[src/rtl/regfile_pkg.sv]
// Shared constants and types for the register-file write arbiter.
package regfile_pkg;

    localparam int unsigned NREG = 8;
    localparam int unsigned AW   = 3;
    localparam int unsigned DW   = 32;
    localparam int unsigned CW   = 2;
    localparam int unsigned NREQ = 3;

    // Requester indices, also the round-robin order
    typedef enum logic [1:0] {
        REQ_ALU = 2'd0,
        REQ_ID  = 2'd1,
        REQ_MEM = 2'd2
    } req_idx_e;

    localparam logic W_SEL_ALU   = 1'b0;
    localparam logic W_SEL_OTHER = 1'b1;

    // One write request payload
    typedef struct packed {
        logic [AW-1:0] addr;
        logic [DW-1:0] data;
    } wr_req_t;

endpackage

[src/rtl/regfile_wr_arbiter_rr_arbiter3.sv]
// Three-way round-robin arbiter; the search starts just after the last winner.
module rr_arbiter3
    import regfile_pkg::*;
(
    input  logic            clk,
    input  logic            rst,
    input  logic [NREQ-1:0] req,
    output logic [NREQ-1:0] gnt_c,
    output req_idx_e        gnt_idx_c
);

    req_idx_e last_q;
    req_idx_e last_d;

    // Nearest requester after last wins; last only moves on a grant
    always_comb begin
        logic        found;
        int unsigned idx;
        gnt_c     = '0;
        gnt_idx_c = REQ_ALU;
        last_d    = last_q;
        found     = 1'b0;
        idx       = 0;
        for (int unsigned k = 1; k <= NREQ; k++) begin
            idx = (32'(last_q) + k) % NREQ;
            if (!found && req[2'(idx)]) begin
                found            = 1'b1;
                gnt_c[2'(idx)]   = 1'b1;
                gnt_idx_c        = req_idx_e'(2'(idx));
            end
        end
        if (found) begin
            last_d = gnt_idx_c;
        end
    end

    // Last-winner pointer; reset leaves MEM as last so ALU goes first
    always_ff @(posedge clk or posedge rst) begin
        if (rst) begin
            last_q <= REQ_MEM;
        end else begin
            last_q <= last_d;
        end
    end

endmodule

[src/rtl/regfile_wr_arbiter.sv]
// Register-file write-port arbiter with per-register outstanding-write scoreboard.
// Optional forwarding of the in-flight write: define REGFILE_WR_ARBITER_BYPASS_EN.
module regfile_wr_arbiter
    import regfile_pkg::*;
(
    input  logic          clk,
    input  logic          rst,
    input  logic          alu_valid,
    input  logic          id_valid,
    input  logic          mem_valid,
    output logic          alu_ready,
    output logic          id_ready,
    output logic          mem_ready,
    input  logic [AW-1:0] alu_addr,
    input  logic [AW-1:0] id_addr,
    input  logic [AW-1:0] mem_addr,
    input  logic [DW-1:0] alu_data,
    input  logic [DW-1:0] id_data,
    input  logic [DW-1:0] mem_data,
    input  logic          rsv_valid,
    input  logic [AW-1:0] rsv_addr,
    output logic          rsv_ready,
    input  logic [AW-1:0] rd_addr_0,
    input  logic [AW-1:0] rd_addr_1,
    output logic          rd_busy_0,
    output logic          rd_busy_1,
`ifdef REGFILE_WR_ARBITER_BYPASS_EN
    output logic          rd_fwd_0,
    output logic          rd_fwd_1,
    output logic [DW-1:0] fwd_data,
`endif
    output logic [AW-1:0] w_addr,
    output logic          w_enable,
    output logic          w_select,
    output logic [DW-1:0] w_alu,
    output logic [DW-1:0] w_other,
    output logic          sb_err
);

    localparam logic [CW-1:0] CNT_MAX = {CW{1'b1}};

    logic [NREQ-1:0] req;
    logic [NREQ-1:0] gnt_c;
    req_idx_e        gnt_idx_c;
    wr_req_t         sel_pl;

    logic            w_enable_q, w_enable_d;
    logic [AW-1:0]   w_addr_q,   w_addr_d;
    logic            w_select_q, w_select_d;
    logic [DW-1:0]   w_alu_q,    w_alu_d;
    logic [DW-1:0]   w_other_q,  w_other_d;

    logic [CW-1:0]   cnt_q [NREG];
    logic [CW-1:0]   cnt_d [NREG];
    logic            sb_err_q, sb_err_d;
    logic            rsv_fire;

    assign req = {mem_valid, id_valid, alu_valid};

    rr_arbiter3 u_arb (
        .clk       (clk),
        .rst       (rst),
        .req       (req),
        .gnt_c     (gnt_c),
        .gnt_idx_c (gnt_idx_c)
    );

    assign alu_ready = gnt_c[REQ_ALU];
    assign id_ready  = gnt_c[REQ_ID];
    assign mem_ready = gnt_c[REQ_MEM];

    // Payload of the granted requester
    always_comb begin
        sel_pl = '{addr: alu_addr, data: alu_data};
        case (gnt_idx_c)
            REQ_ID:  sel_pl = '{addr: id_addr,  data: id_data};
            REQ_MEM: sel_pl = '{addr: mem_addr, data: mem_data};
            default: sel_pl = '{addr: alu_addr, data: alu_data};
        endcase
    end

    // Output stage next state; unused data lane and address hold when idle
    always_comb begin
        w_enable_d = |gnt_c;
        w_addr_d   = w_addr_q;
        w_select_d = w_select_q;
        w_alu_d    = w_alu_q;
        w_other_d  = w_other_q;
        if (|gnt_c) begin
            w_addr_d = sel_pl.addr;
            if (gnt_idx_c == REQ_ALU) begin
                w_select_d = W_SEL_ALU;
                w_alu_d    = sel_pl.data;
            end else begin
                w_select_d = W_SEL_OTHER;
                w_other_d  = sel_pl.data;
            end
        end
    end

    // Output stage registers; reset drops any in-flight write
    always_ff @(posedge clk or posedge rst) begin
        if (rst) begin
            w_enable_q <= 1'b0;
            w_addr_q   <= '0;
            w_select_q <= W_SEL_ALU;
            w_alu_q    <= '0;
            w_other_q  <= '0;
        end else begin
            w_enable_q <= w_enable_d;
            w_addr_q   <= w_addr_d;
            w_select_q <= w_select_d;
            w_alu_q    <= w_alu_d;
            w_other_q  <= w_other_d;
        end
    end

    assign w_enable = w_enable_q;
    assign w_addr   = w_addr_q;
    assign w_select = w_select_q;
    assign w_alu    = w_alu_q;
    assign w_other  = w_other_q;

    assign rsv_ready = (cnt_q[rsv_addr] != CNT_MAX);
    assign rsv_fire  = rsv_valid && rsv_ready;

    // Scoreboard update: reserve increments, commit decrements, same-register pair cancels
    always_comb begin
        sb_err_d = sb_err_q;
        for (int unsigned r = 0; r < NREG; r++) begin
            logic inc;
            logic dec;
            inc      = rsv_fire && (rsv_addr == AW'(r));
            dec      = w_enable_q && (w_addr_q == AW'(r));
            cnt_d[r] = cnt_q[r];
            if (inc && !dec) begin
                cnt_d[r] = cnt_q[r] + CW'(1);
            end else if (dec && !inc) begin
                if (cnt_q[r] == '0) begin
                    sb_err_d = 1'b1;
                end else begin
                    cnt_d[r] = cnt_q[r] - CW'(1);
                end
            end
        end
    end

    // Scoreboard counters and sticky error flag
    always_ff @(posedge clk or posedge rst) begin
        if (rst) begin
            for (int unsigned r = 0; r < NREG; r++) begin
                cnt_q[r] <= '0;
            end
            sb_err_q <= 1'b0;
        end else begin
            for (int unsigned r = 0; r < NREG; r++) begin
                cnt_q[r] <= cnt_d[r];
            end
            sb_err_q <= sb_err_d;
        end
    end

    assign sb_err = sb_err_q;

`ifdef REGFILE_WR_ARBITER_BYPASS_EN
    // A read whose only pending write is committing now can take the data directly
    assign rd_fwd_0  = w_enable_q && (w_addr_q == rd_addr_0) && (cnt_q[rd_addr_0] == CW'(1));
    assign rd_fwd_1  = w_enable_q && (w_addr_q == rd_addr_1) && (cnt_q[rd_addr_1] == CW'(1));
    assign rd_busy_0 = (cnt_q[rd_addr_0] != '0) && !rd_fwd_0;
    assign rd_busy_1 = (cnt_q[rd_addr_1] != '0) && !rd_fwd_1;
    assign fwd_data  = (w_select_q == W_SEL_OTHER) ? w_other_q : w_alu_q;
`else
    assign rd_busy_0 = (cnt_q[rd_addr_0] != '0);
    assign rd_busy_1 = (cnt_q[rd_addr_1] != '0);
`endif

endmodule
[config.mk]
export PLATFORM = asap7
export DESIGN_NAME = regfile_wr_arbiter
export DESIGN_NICKNAME = d
export VERILOG_FILES = /design/src/rtl/regfile_pkg.sv /design/src/rtl/regfile_wr_arbiter_rr_arbiter3.sv /design/src/rtl/regfile_wr_arbiter.sv
export SDC_FILE = /design/constraint.sdc
export NUM_CORES = 1
export LEC_CHECK = 0
export BUFFER_PORTS_ARGS = -buffer_cell BUFx4_ASAP7_75t_R
export CORE_ASPECT_RATIO = 1.75
export CORE_MARGIN = 1
export CORE_UTILIZATION = 45
export CORNER = BC
export DETAILED_ROUTE_END_ITERATION = 6
export PLACE_DENSITY_LB_ADDON = 0.3
export SLEW_MARGIN = 20
export SYNTH_ARGS = -nofsm -noshare
export SYNTH_HDL_FRONTEND = slang
export SYNTH_SLANG_ARGS = --single-unit
[constraint.sdc]
# times in ps, capacitances in fF
create_clock -name clk -period 322 [get_ports clk]
set_clock_uncertainty 5 [all_clocks]
set_input_delay 32.2 -clock clk [delete_from_list [all_inputs] [get_ports clk]]
set_output_delay 32.2 -clock clk [all_outputs]
set_load 2 [all_outputs]
[After elaboration in Yosys (flattened, before gate mapping)]
Index checks and enable logic that the tools add are counted.
Storage, ports and cells
  output and inout bits: 76
  logic and storage cells: 245
  input port bits: 120
  bits in registers: 88
Operators by class
  equal/unequal tests: 25
  $lt $le $gt $ge: 9
  bitwise operators: 6
  $add $sub $neg: 19
  muxes and demuxes: 80
  div/mod/pow operators: 3
  reductions and logical operators: 88
Operators by type and width (count)
  modulo 32 x 2 -> 32 bit, second input constant: 3
  case mux 35 bit (2 select lines): 1
  two-way mux 2 bit: 33
  logical AND 1 bit: 38
  two-way mux 1 bit: 34
  == test 3 bit, second input constant: 8
  AND reduction 2 bit: 10
  nonzero test 2 bit: 10
  binary-select mux 2 bit (select 3 bit): 3
  zero test 1 bit: 18
  zero test 2 bit: 9
  inequality test 2 bit, second input constant: 9
  adder 2 x 1 -> 2 bit, second input constant: 8
  subtractor 2 x 1 -> 2 bit, second input constant: 8
  == test 3 x 2 -> 1 bit, second input constant: 4
  greater-or-equal comparator 4 bit, second input constant: 3
  inverter 3 -> 4 bit: 3
  less-than comparator 2 x 3 -> 1 bit, second input constant: 3
  two-way mux 3 bit: 3
  adder 2 x 2 -> 3 bit, second input constant: 2
  binary-select mux 1 bit (select 2 bit): 3
  demux 1 bit (select 2 bit): 3
  == test 3 x 1 -> 1 bit, second input constant: 2
  greater-or-equal comparator 2 x 1 -> 1 bit, second input constant: 3
  7 further kinds: 9

[Longest topological paths before layout]
Gate-level depths: netlist of run 1.
  depth in word-level cells: 32
  mapped depth: 7
  gate-level depth less buffers: 5

[Cells and area by module]
From an unflattened synthesis of run 1, not the netlist that was laid out.
Second synthesis, totals
  cell total of the unflattened synthesis: 644
  area total of the unflattened synthesis: 80.919 um^2
By module, submodules not included
  regfile_wr_arbiter: cells an instance 621, sequential area each 32.601 um^2, instances 1, area an instance 78.309 um^2
  rr_arbiter3: cells an instance 23, sequential area each 0.758 um^2, instances 1, area an instance 2.610 um^2

[Worst setup path before layout of run 1]
Ideal clock, no wire load.
  kind: flip-flop to flip-flop
  start point: register u_arb.last_q[1]
  end point: register w_other_q[0] (netlist: w_other[0])
  path buffers: 2
  data required time: 302.3 ps
  arrival: 170.5 ps
  period minus slack after synthesis: 190.2 ps
  stages on the path, launching flop included: 8
  slack: 131.8 ps
  setup time: 14.7 ps
  cell sequence: DFFASRHQNx1 -> INVx1 -> OR3x1 -> OA211x2 -> BUFx3 -> NOR2x1 -> BUFx3 -> AO21x1
Between the ends
  longest elaborated chain between the ends: 14
  elaborated cells on any way between the ends: 48
  classes of those cells: add/sub: 3; div: 3; order compare: 6; eq/ne: 2; mux: 21; bitwise: 3; reduce/logical: 10
RTL lines
  start, declared: line regfile_wr_arbiter_rr_arbiter3.sv:12  | req_idx_e last_q;
  start signal, assigned: line regfile_wr_arbiter_rr_arbiter3.sv:42  | last_q <= last_d;
  parallel branches: the longest is 14 deep, another holds modulo 32 x 2 -> 32 bit
  end signal, assigned: line regfile_wr_arbiter.sv:114  | w_other_q <= w_other_d;
  end, declared: line regfile_wr_arbiter.sv:51  | logic [DW-1:0] w_other_q, w_other_d;
Parallel ways; which one is timed is not known. The select of a mux whose other input is x is not followed.
A chain may end at the register's enable or synchronous reset.

[Final worst setup path of run 1]
  start point: register u_arb.last_q[1]
  end point: output id_ready
Between the ends
  longest elaborated chain between the ends: 11
  elaborated cells on any way between the ends: 38
  classes of those cells: add/sub: 3; div: 3; order compare: 6; mux: 17; bitwise: 2; reduce/logical: 7
RTL lines
  adder 2 x 1 -> 3 bit: line regfile_wr_arbiter_rr_arbiter3.sv:25  | idx = (32'(last_q) + k) % NREQ;
  modulo 32 x 2 -> 32 bit: line regfile_wr_arbiter_rr_arbiter3.sv:25
  less-than comparator 2 x 3 -> 1 bit (not written as such) (tied with other cells): line regfile_wr_arbiter_rr_arbiter3.sv:28  | gnt_c[2'(idx)] = 1'b1;
  logical AND 1 bit (not written as such) / two-way mux 1 bit (equally long branches): line regfile_wr_arbiter_rr_arbiter3.sv:28, regfile_wr_arbiter_rr_arbiter3.sv:26
  two-way mux 1 bit (on tied branches): line regfile_wr_arbiter_rr_arbiter3.sv:28, regfile_wr_arbiter_rr_arbiter3.sv:26
  demux 1 bit (select 2 bit) / zero test 1 bit (equally long branches): line regfile_wr_arbiter_rr_arbiter3.sv:28, regfile_wr_arbiter_rr_arbiter3.sv:26
  two-way mux 3 bit / logical AND 1 bit (equally long branches): line regfile_wr_arbiter_rr_arbiter3.sv:26  | if (!found && req[2'(idx)]) begin
  OR 3 bit (no source line) / two-way mux 1 bit (equally long branches)
  two-way mux 3 bit / zero test 1 bit (equally long branches): line regfile_wr_arbiter_rr_arbiter3.sv:26
  OR 3 bit (no source line) / logical AND 1 bit (equally long branches)
  two-way mux 3 bit (*): line regfile_wr_arbiter_rr_arbiter3.sv:26
  end, declared: line regfile_wr_arbiter.sv:12  | output logic id_ready,
Mark *: on every way between the ends. The rest lies on a longest branch, timed or not. The select of a mux whose other input is x is not followed.

==> results of run 1 <==
==> routing by layer <==
metal / up-vias / track usage, %
M3: 465 / 24.17
M6: 0 / 0
M2: 3202 / 19.01
M7: - / 0
M5: 0 / 4.318
M1: 2234 / -
M4: 137 / 4.766
==> power by group through the flow <==
stage                     clock [mW]  sequential (mW)  combinational [mW]
after floorplan                    0            0.577               0.461
after global placement             0            0.604               0.646
after detailed placement           0            0.608               0.656
after CTS                      0.257            0.597               0.668
after global routing           0.268            0.604               0.694
final                          0.253            0.597               0.669
==> per-stage QoR <==
step	std cells	cell area, um^2	power, mW	util [%]
3_5_place_dp	878	94.26	1.264	62.65
5_1_grt	933	99.04	1.565	65.82
3_3_place_gp	878	94.26	1.250	62.65
2_1_floorplan	585	72.61	1.038	-
6_report	933	99.04	1.519	65.82
4_1_cts	930	98.82	1.522	65.68
==> worst min-delay path by stage <==
| stage | end | slack [ps] | depth (start not counted) |
|---|---|---|---|
| 6_report | w_alu[7] | 5 | 3 |
| 5_1_grt | w_other[31] | 2 | 3 |
| 4_1_cts | w_addr[2] | 0.5 | 2 |
| 3_5_place_dp | w_select | 36 | 1 |
| 3_3_place_gp | w_select | 35 | 1 |
| 2_1_floorplan | w_alu[0] | 30 | 1 |
==> kinds of logic (layout without fill, tap and decap cells) <==
| family | Yosys count | in the layout | synth area share (%) |
|---|---|---|---|
| AO/OA/AOI/OAI | 192 | 192 | 29.01 |
| XOR/XNOR | 2 | 2 | 0.4662 |
| buffers and inverters | 119 | 347 | 9.112 |
| flip-flops | 88 | 88 | 48.48 |
| other | 1 | 88 | 0.06357 |
| AND/OR/NAND/NOR | 96 | 96 | 12.86 |
==> cells in the mapped netlist (all sizes together) <==
library cell / number
OA21: 39
OR2: 6
INV: 91
BUF: 28
XNOR2: 1
AND3: 23
AO221: 3
OA211: 8
AO33: 2
XOR2: 1
OR5: 1
NOR3: 2
NOR2: 16
OA22: 1
AND4: 6
AOI21: 6
AO21: 86
TIEHI: 1
NAND2: 11
AO22: 32
AO32: 4
AND2: 7
OR4: 8
DFFASRHQN: 88
OR3: 16
OAI21: 11
==> registers in the layout, indices dropped and copies added, names as in the netlist <==
register,cells
u_arb.last_q,2
w_other,32
cnt_q,16
sb_err,1
w_alu,32
w_select,1
w_addr,3
w_enable,1
==> worst max-delay path: cells and delay by family, from the launching register on <==
family                 cells  cell delay [ps]
DFF                        1               51
AOI/OAI and AO/OA          1               50
and+or+nand+nor            1               21
buffers and inverters      2               51
==> area by class of cell <==
cell class                      instances  area share [%]
Sequential cell                        88           33.68
Clock buffer                           11           1.281
Clock inverter                          5          0.6772
Timing Repair Buffer                  240           23.49
Tap cell                              120           3.533
Multi-Input combinational cell        290           29.41
Inverter                               91           4.034
Tie cell                               88           3.886
==> reports/metrics.sh, run 1 <==
WORSTPATHMAXFANOUT=38
CRIT_CHAIN='INVx1 > OR3x1 > OA211x2 > BUFx4'
FLOORPLAN.DIE.HEIGHT_UM=18.36
POWER_REPORT.INTERNAL_TOTAL_mW=0.9791
GP_CONGESTION=0.5699
STARTPOINT_OF_THE_MOST_CRITICAL_SETUP_PATH='u_arb.last_q[1]'
ROUTE.DETAILED.DRC=0
MULTI_INPUT_GATE_AREA_UM2=29.13
GRT_PASS1_WL_UM=2840
DESIGN.CORE.AREA_UM2=150.5
DR_TOTAL_VIAS=6038
POWER_DENSITY_mW_PER_MM2=15330
ROUTE.FINAL.WIRE_LENGTH_UM=1827
WORSTREGTOREGCELLS=6
PLACEMENT.IO_BUFFERS=195
HOLD_PATH.CLASS='in -> reg'
CTS_BUFFER_DEPTH=2
RELSLEWSLACK_PCT=66.33
SYNTHDOMINANTCELLAREASHARE_PCT=48.48
CP-START-KIND='flip-flop'
SYN-MEAN-INSTANCE-AREA_UM2=0.1382
FILLER_CELL_COUNT=782
H-TREE-DEPTH=3
STATUS='finished clean'
ROUTE.M3.WL_UM=1002
NUM_ANTENNA_CELLS=0
FINAL_MAX_SLEW_VIOL_COUNT=0
POST_CTS_HOLD_BUFFER_COUNT=36
RR_ENDPOINT='w_other[23]'
FIRST_GLOBAL_VIAS=5932
CRIT_SLOWEST_CELL='DFFASRHQNx1'
DRT-M2-WL_UM=497
SEQ_POWER_SHARE_PCT=39.3
FIRST_PASS_DRT_ITERATIONS=4
CLK_PIN_SLEW_PS=23
MAX_CAP_VIOLATION_COUNT=0
WORST_SETUP_PATH_END_KIND='output pin'
POST_DRT_VIA_CELL_RATIO=6.472
INITIAL_CORE_UTIL_PCT=45.73
AREA_GROWTH_SYN_TO_LAYOUT_PCT=43.95
CTS_RESIZED=0
SYNTH_SEQ_CELLS=88
REG2REG_SETUP_SLACK_PS=75
MOST-COMMON-LAYOUT-CELLS='BUFx4, INVx1, DFFASRHQNx1, TIEHIx1, AO21x1'
DETAILEDPLACE.WORSTSLACK_PS=87.83
MAX_SLEW.WORST_PIN.SLEW_PS=107.7
SYNTH_SEQ_AREA_SHARE_PCT=48.48
AREA.SEQUENTIAL_UM2=33.36
LAYOUT_SETUP_WS_PS=57.43
SWSHARE_PCT=35.52
GRT_USE_TOTAL_PCT=10.76
TIMING.CRITICAL_PATH.ARRIVAL_PS=227
WORST_R2R_STARTPOINT='u_arb.last_q[1]'
ANT_NETS=0
NETS=928
WORSTSKEWPAIRLATENCY_PS=47
CTS_ROOT_BUFFER='BUFx4'
MAXUSEDROUTINGLAYER='M5'
POST_SYNTH_NUM_CELL_TYPES=30
POWER.LEAKAGE_nW=48.36
HOLD_SLACK_PS=5.462
INITIALDRTVIOLATIONCOUNT=180
FRACTION_OF_LAYOUT_CELLS_WITH_A_SIZE_SUFFIX_ABOVE_1_PCT=39.85
SWITCHING_POWER_mW=0.5394
SYNTH_TOP_CELL_BY_AREA='DFFASRHQNx1'
CTS_POST_SETUP_BUFFERS_INSERTED=0
PWR-SHARE-CLK_PCT=16.7
RSZ0062_AT_GRT='no'
SYN-INSTANCE-COUNT=498
DESIGN.PORTCOUNT=196
TRITONCTS_NUM_SINKS=88
FINAL_HOLD_VIOL_COUNT=0
TRITONCTS='built'
SETUP.WORST_PATH.END='id_ready'
ROUTED-WL-M4_UM=205
PLACE_HPWL_UM=1465
DIEAREA_UM2=208.3
VDD.IR_DROP.WORST_mV=4.904
PLACEMENT_ROWS=60
PERIOD_MINUS_SLACK_PS=264.6
GRT.OVERFLOW.TOTAL=0
CRIT_PATH_MAX_INCR_DELAY_PS=51
FMAXACHIEVABLE_GHz=3.780
TIMING.FINAL.CRIT_SHARE_PCT=82.16
NETLIST_AREA_UM2=68.80
FINALSETUPVIOLATIONS=0
START_TO_END_TYPE_OF_THE_WORST_SETUP_PATH='reg -> out'
GRT_MAX_DEGREE=39
ROUTE.DETAILED.WL_PER_INST_UM=1.958
FINAL.SETUP.TNS_PS=0
HOLDCRITSTARTPOINT='alu_data[7]'
SYNTH.YOSYS.WARNINGS=1
TIMING.CRITICAL_PATH.REQUIRED_PS=285
SYNTH.AREA.TOP_CELLS='DFFASRHQNx1, AO21x1, AO22x1, INVx1, OA21x2'
COMB_POWER_SHARE_PCT=44.1
TRITONCTS_BUFFER_COUNT=9
DIE_X_UM=11.35
MOSTFREQUENTLAYOUTCELL='BUFx4'
Power figures use the tool's default switching activity.
==> run 2: changes to the inputs <==
==> constraint.sdc (replaced) <==
# times in ps, capacitances in fF
create_clock -name clk -period 270 [get_ports clk]
set_clock_uncertainty 5 [all_clocks]
set_input_delay 27 -clock clk [delete_from_list [all_inputs] [get_ports clk]]
set_output_delay 27 -clock clk [all_outputs]
set_load 2 [all_outputs]
==> reports/metrics.sh, run 2 (synthesized netlist as in run 1, its figures left out) <==
FIRST_GLOBAL_VIAS=6243  # +5.2%
POST_DRT_VIA_CELL_RATIO=6.320  # -2.3%
DESIGN.PORTCOUNT=196  # unchanged
PLACEMENT_ROWS=60  # unchanged
PERIOD_MINUS_SLACK_PS=256.5
DPL.CELL_COUNT=880  # +0.23%
ANT_NETS=0  # unchanged
MAX_CAP_VIOLATION_COUNT=0  # unchanged
TRITONCTS='built'
CP-START-KIND='flip-flop'
MOSTFREQUENTLAYOUTCELL='BUFx4'
WORST_PATH_DOMINANT_CELL_FAMILY='buffers and inverters'
FMAXACHIEVABLE_GHz=3.899
ROUTE.DETAILED.WL_PER_INST_UM=1.963  # +0.26%
VDD.IR_DROP.WORST_mV=5.503  # +12%
FINAL_HOLD_VIOL_COUNT=1  # +1
CTS_ROOT_BUFFER='BUFx4'
GP_CONGESTION=0.5638  # -1.1%
INITIALDRTVIOLATIONCOUNT=159  # -12%
WORST-PATH-STAGES=5  # +1
POWER_DENSITY_mW_PER_MM2=17770  # +16%
WORSTHOLDENDPOINT='w_other[13]'
RR_ENDPOINT='w_other[10]'
NETS=1003  # +8.1%
VIOLATIONS='negative hold slack'
DIEAREA_UM2=208.3  # unchanged
DIE_X_UM=11.35  # unchanged
CRIT_CHAIN='INVx1 > OR3x1 > OA211x2 > BUFx4f > BUFx4'
TIMING.FINAL.CRIT_SHARE_PCT=95.00
GRT_PASS1_WL_UM=3040  # +7.0%
FIRST_PASS_DRT_ITERATIONS=4  # unchanged
MAX_SLEW.WORST_PIN.SLEW_PS=83.31  # -24.43 ps
RSZ0062_AT_GRT='no'
TIMING.CRITICAL_PATH.REQUIRED_PS=238  # -47 ps
TRITONCTS_NUM_SINKS=88  # unchanged
CRIT_SLOWEST_CELL='DFFASRHQNx1'
PLACE_HPWL_UM=1444  # -1.4%
LAYOUT_SETUP_WS_PS=13.50  # -43.93 ps
GRT_USE_TOTAL_PCT=11.48  # +0.72 points
HOLD_SLACK_PS=-0.05712  # -5.519 ps
NUM_ANTENNA_CELLS=0  # unchanged
WORST_SETUP_PATH_END_KIND='output pin'
GRT_MAX_DEGREE=38  # -2.6%
WORSTREGTOREGCELLS=7  # +1
DR_TOTAL_VIAS=6371  # +5.5%
ROUTE.DETAILED.DRC=0  # unchanged
WORST_R2R_STARTPOINT='u_arb.last_q[0]'
WORSTSKEWPAIRLATENCY_PS=49  # about the same
AREA_GROWTH_SYN_TO_LAYOUT_PCT=52.40
WORSTPATHMAXFANOUT=36  # -5.3%
PATH_BUF_INV=3  # +1
FINAL_MAX_SLEW_VIOL_COUNT=0  # unchanged
ROUTE.FINAL.WIRE_LENGTH_UM=1979  # +8.3%
STATUS='finished, violations left'
FINALSETUPVIOLATIONS=0  # unchanged
RELSLEWSLACK_PCT=73.96  # +7.6 points
INITIAL_CORE_UTIL_PCT=45.73  # unchanged
PLACEMENT.IO_BUFFERS=195  # unchanged
MIN_PATH_CELLS=3  # unchanged
START_TO_END_TYPE_OF_THE_WORST_SETUP_PATH='reg -> out'
FLOORPLAN.DIE.HEIGHT_UM=18.36  # unchanged
POWER.LEAKAGE_nW=52.03  # +7.6%
FRACTION_OF_LAYOUT_CELLS_WITH_A_SIZE_SUFFIX_ABOVE_1_PCT=44.93  # +5.1 points
CRIT_PATH_MAX_INCR_DELAY_PS=51  # about the same
CTS_BUFFER_DEPTH=2  # unchanged
REG2REG_SETUP_SLACK_PS=46  # -29 ps
TIMING.CRITICAL_PATH.ARRIVAL_PS=225  # -3 ps
HOLD_PATH.CLASS='in -> reg'
PLACE_AREA_UM2=94.61  # +0.37%
MOST-COMMON-LAYOUT-CELLS='BUFx4, BUFx2, INVx1'
DESIGN.CORE.AREA_UM2=150.5  # unchanged
POST_LAYOUT_NONFILLER_INSTANCES=1008  # +8.0%
CLK_PIN_SLEW_PS=25  # +2 ps
DETAILEDPLACE.WORSTSLACK_PS=64.73  # -23.10 ps
H-TREE-DEPTH=3  # unchanged
GRT.OVERFLOW.TOTAL=0  # unchanged
HOLDCRITSTARTPOINT='mem_data[13]'
TRITONCTS_BUFFER_COUNT=9  # unchanged
FINAL.SETUP.TNS_PS=0  # unchanged
FINAL_AREA_UM2=104.9  # +5.9%
==> run 2: cell count changes in the layout (fill, tap and decap cells not counted), sizes merged <==
cell / previous run / this run
BUF: 251 / 326
==> run 2: per-stage QoR <==
step / total power [mW] / util, %
2_1_floorplan: 1.238 / -
3_3_place_gp: 1.492 / 62.88
3_5_place_dp: 1.506 / 62.88
4_1_cts: 1.853 / 68.60
5_1_grt: 1.920 / 69.69
6_report: 1.864 / 69.69
==> run 2: where the power goes <==
part,total (mW),switching [mW],internal (mW)
Sequential,0.713,0.116,0.597
Combinational,0.826,0.360,0.465
Clock,0.325,0.187,0.137
Total,1.86,0.664,1.20
==> run 2: timing repair <==
action / in CTS / in global routing
hold buffers: 90 / 22
endpoints found under the setup margin: 0 / 1
resized for setup: 0 / 1
endpoints found under the hold margin: 82 / 21
setup buffers: 0 / 0
==> run 2: layer usage <==
metal  vias to the layer above  wire [um]  track usage [%]
M7                           -          0                0
M6                           0          0                0
M5                           0        154            5.655
M4                         143        220            5.421
M3                         483       1033            24.14
M2                        3361        572            21.11
M1                        2384          -                -
==> run 2: cell type report <==
class,count,area (um^2)
tie,88,3.849
multi-input combinational,290,29.13
inverter,91,3.995
clock inverter,5,0.7290
clock buffer,11,1.327
timing repair buffer,315,28.97
fill,753,45.61
sequential,88,33.36
tap,120,3.499
==> run 2: how the worst max path moves through the flow <==
stage	start	end
after floorplan	rst	u_arb.last_q[1]
after global placement	u_arb.last_q[1]	id_ready
after detailed placement	alu_valid	id_ready
after CTS	u_arb.last_q[1]	id_ready
after global routing	u_arb.last_q[1]	id_ready
final	u_arb.last_q[1]	id_ready
==> run 2: tightest hold or removal path, cell delays in order <==
cell and delay, ps:
BUFx4 15, AO22x1 15, AO21x1 13
==> run 3: changes to the inputs <==
==> constraint.sdc (replaced) <==
# times in ps, capacitances in fF
create_clock -name clk -period 290 [get_ports clk]
set_clock_uncertainty 5 [all_clocks]
set_input_delay 29 -clock clk [delete_from_list [all_inputs] [get_ports clk]]
set_output_delay 29 -clock clk [all_outputs]
set_load 2 [all_outputs]
==> reports/metrics.sh, run 3 (synthesized netlist as in run 1, its figures left out) <==
STATUS='finished clean'
MOST-COMMON-LAYOUT-CELLS='BUFx4, INVx1, DFFASRHQNx1, TIEHIx1, AO21x1'
FMAXACHIEVABLE_GHz=3.846
ANT_NETS=0  # unchanged
AREA_GROWTH_SYN_TO_LAYOUT_PCT=45.05
MOSTFREQUENTLAYOUTCELL='BUFx4'
ROUTE.FINAL.WIRE_LENGTH_UM=1830  # -7.5%
CTS_BUFFER_DEPTH=2  # unchanged
HOLD_SLACK_PS=1.728  # +1.785 ps
WORST_R2R_STARTPOINT='u_arb.last_q[1]'
START_TO_END_TYPE_OF_THE_WORST_SETUP_PATH='reg -> out'
CTS_ROOT_BUFFER='BUFx4'
CLK_PIN_SLEW_PS=24  # about the same
TIMING.CRITICAL_PATH.REQUIRED_PS=256  # +18 ps
MAX_CAP_VIOLATION_COUNT=0  # unchanged
TIMING.FINAL.CRIT_SHARE_PCT=89.66
H-TREE-DEPTH=3  # unchanged
WORST_SETUP_PATH_END_KIND='output pin'
WORSTREGTOREGCELLS=6  # -1
RELSLEWSLACK_PCT=73.80  # -0.16 points
FINALCOREUTILIZATION_PCT=66.33  # -3.4 points
ROUTED-WL-M4_UM=196  # -11%
HOLDCRITSTARTPOINT='alu_data[0]'
ROUTE.DETAILED.WL_PER_INST_UM=1.945  # -0.95%
FINAL_MAX_SLEW_VIOL_COUNT=0  # unchanged
GRT.OVERFLOW.TOTAL=0  # unchanged
RR_ENDPOINT='w_alu[21]'
DRT-M2-WL_UM=530  # -7.3%
MIN_PATH_CELLS=3  # unchanged
FINAL.SETUP.TNS_PS=0  # unchanged
FINAL_HOLD_VIOL_COUNT=0  # -1
GRT_USE_TOTAL_PCT=10.71  # -0.76 points
PLACE_HPWL_UM=1457  # +0.86%
NUM_ANTENNA_CELLS=0  # unchanged
CTS_POST_SETUP_BUFFERS_INSERTED=0  # unchanged
MAX_SLEW.WORST_PIN.SLEW_PS=83.84  # +0.5264 ps
NETS=936  # -6.7%
POST_DRT_VIA_CELL_RATIO=6.374  # +0.85%
DR_TOTAL_VIAS=5998  # -5.9%
WORSTSKEWPAIRLATENCY_PS=48  # about the same
RSZ0062_AT_GRT='no'
WORSTPATHMAXFANOUT=33  # -8.3%
REG2REG_SETUP_SLACK_PS=75  # +30 ps
POWER_DENSITY_mW_PER_MM2=17140  # -3.6%
DESIGN.CORE.AREA_UM2=150.5  # unchanged
ROUTE.DETAILED.DRC=0  # unchanged
TRITONCTS='built'
TRITONCTS_NUM_SINKS=88  # unchanged
STARTPOINT_OF_THE_MOST_CRITICAL_SETUP_PATH='u_arb.last_q[1]'
TIMING.CRITICAL_PATH.ARRIVAL_PS=226  # +2 ps
FILLER_CELL_COUNT=775  # +2.9%
FINALSETUPVIOLATIONS=0  # unchanged
CRIT_CHAIN='INVx1 > OR3x1 > OA211x2 > BUFx3 > BUFx4'
CRIT_PATH_MAX_INCR_DELAY_PS=50  # about the same
PLACEMENT_ROWS=60  # unchanged
FLOORPLAN.DIE.HEIGHT_UM=18.36  # unchanged
GP_CONGESTION=0.5667  # +0.51%
WORSTHOLDENDPOINT='w_alu[0]'
DESIGN.PORTCOUNT=196  # unchanged
FINAL_AREA_UM2=99.80  # -4.8%
GRT_PASS1_WL_UM=2852  # -6.2%
HOLD_PATH.CLASS='in -> reg'
INITIAL_CORE_UTIL_PCT=45.73  # unchanged
DIEAREA_UM2=208.3  # unchanged
ROUTE.M3.WL_UM=956  # -7.5%
CRIT_SLOWEST_CELL='DFFASRHQNx1'
FIRST_GLOBAL_VIAS=5867  # -6.0%
PLACEMENT.IO_BUFFERS=195  # unchanged
POWER.LEAKAGE_nW=48.92  # -6.0%
FRACTION_OF_LAYOUT_CELLS_WITH_A_SIZE_SUFFIX_ABOVE_1_PCT=40.44  # -4.5 points
CP-START-KIND='flip-flop'
PLACE_AREA_UM2=94.52  # about the same
VDD.IR_DROP.WORST_mV=4.521  # -18%
PERIOD_MINUS_SLACK_PS=260.0
FIRST_PASS_DRT_ITERATIONS=4  # unchanged
TRITONCTS_BUFFER_COUNT=9  # unchanged
DIE_X_UM=11.35  # unchanged
GRT_MAX_DEGREE=38  # unchanged
INITIALDRTVIOLATIONCOUNT=223  # +40%
## run 3: cell types whose count changed in the layout (fill, tap and decap cells not counted)
cell,delta
CKINVDCx6p67,+1
INVx4,+1
INVx5,-1
BUFx6f,-3
BUFx4f,-1
BUFx2,-68
CKINVDCx5p33,-1
BUFx3,+5
## run 3: power by group
group	internal, mW	switching, mW
clock	0.128	0.173
combinational	0.417	0.329
sequential	0.556	0.108
## run 3: worst max path at each step
stage	to	slack [ps]	cells after the start
finish	id_ready	30	5
global route	id_ready	23	5
global placement	id_ready	84	6
floorplan	u_arb.last_q[1]	25	1
detailed placement	id_ready	79	6
CTS	id_ready	31	5
## run 3: routing by layer
metal  up-vias  GRT usage [%]  part of all wire [%]
M6           0              0                     0
M4         144          4.448                    11
M7           -              0                     0
M2        3174          20.14                    29
M5           0          5.287                   8.0
M3         430          22.64                    52
M1        2250              -                     -
## run 3: worst max-delay path, delay by kind of cell, from the launching register on
family	cells	cell delay [ps]
buf+inv	3	70
flops	1	50
compound gates	1	32
simple gates	1	21
## run 3: repair_timing
item | 4_1_cts | 5_1_grt
hold endpoints to repair | 55 | 6
gates resized for setup | 0 | 0
hold buffers | 39 | 5
## run 3: area by class of cell
type                       count  area (um^2)  area share (%)
sequential                    88        33.36           33.43
timing repair buffer         248        23.90           23.94
clock inverter                 5       0.7436          0.7451
inverter                      91        3.995           4.003
tie                           88        3.849           3.857
tap                          120        3.499           3.506
multi-input combinational    290        29.13           29.19
clock buffer                  11        1.327           1.329
## run 3: stage by stage
| stage | total power [mW] | cells | setup slack [ps] |
|---|---|---|---|
| floorplan | 1.152 | 585 | 25.37 |
| global placement | 1.391 | 881 | 84.38 |
| detailed placement | 1.405 | 881 | 79.40 |
| CTS | 1.711 | 936 | 30.86 |
| global route | 1.762 | 941 | 22.68 |
| finish | 1.711 | 941 | 29.98 |
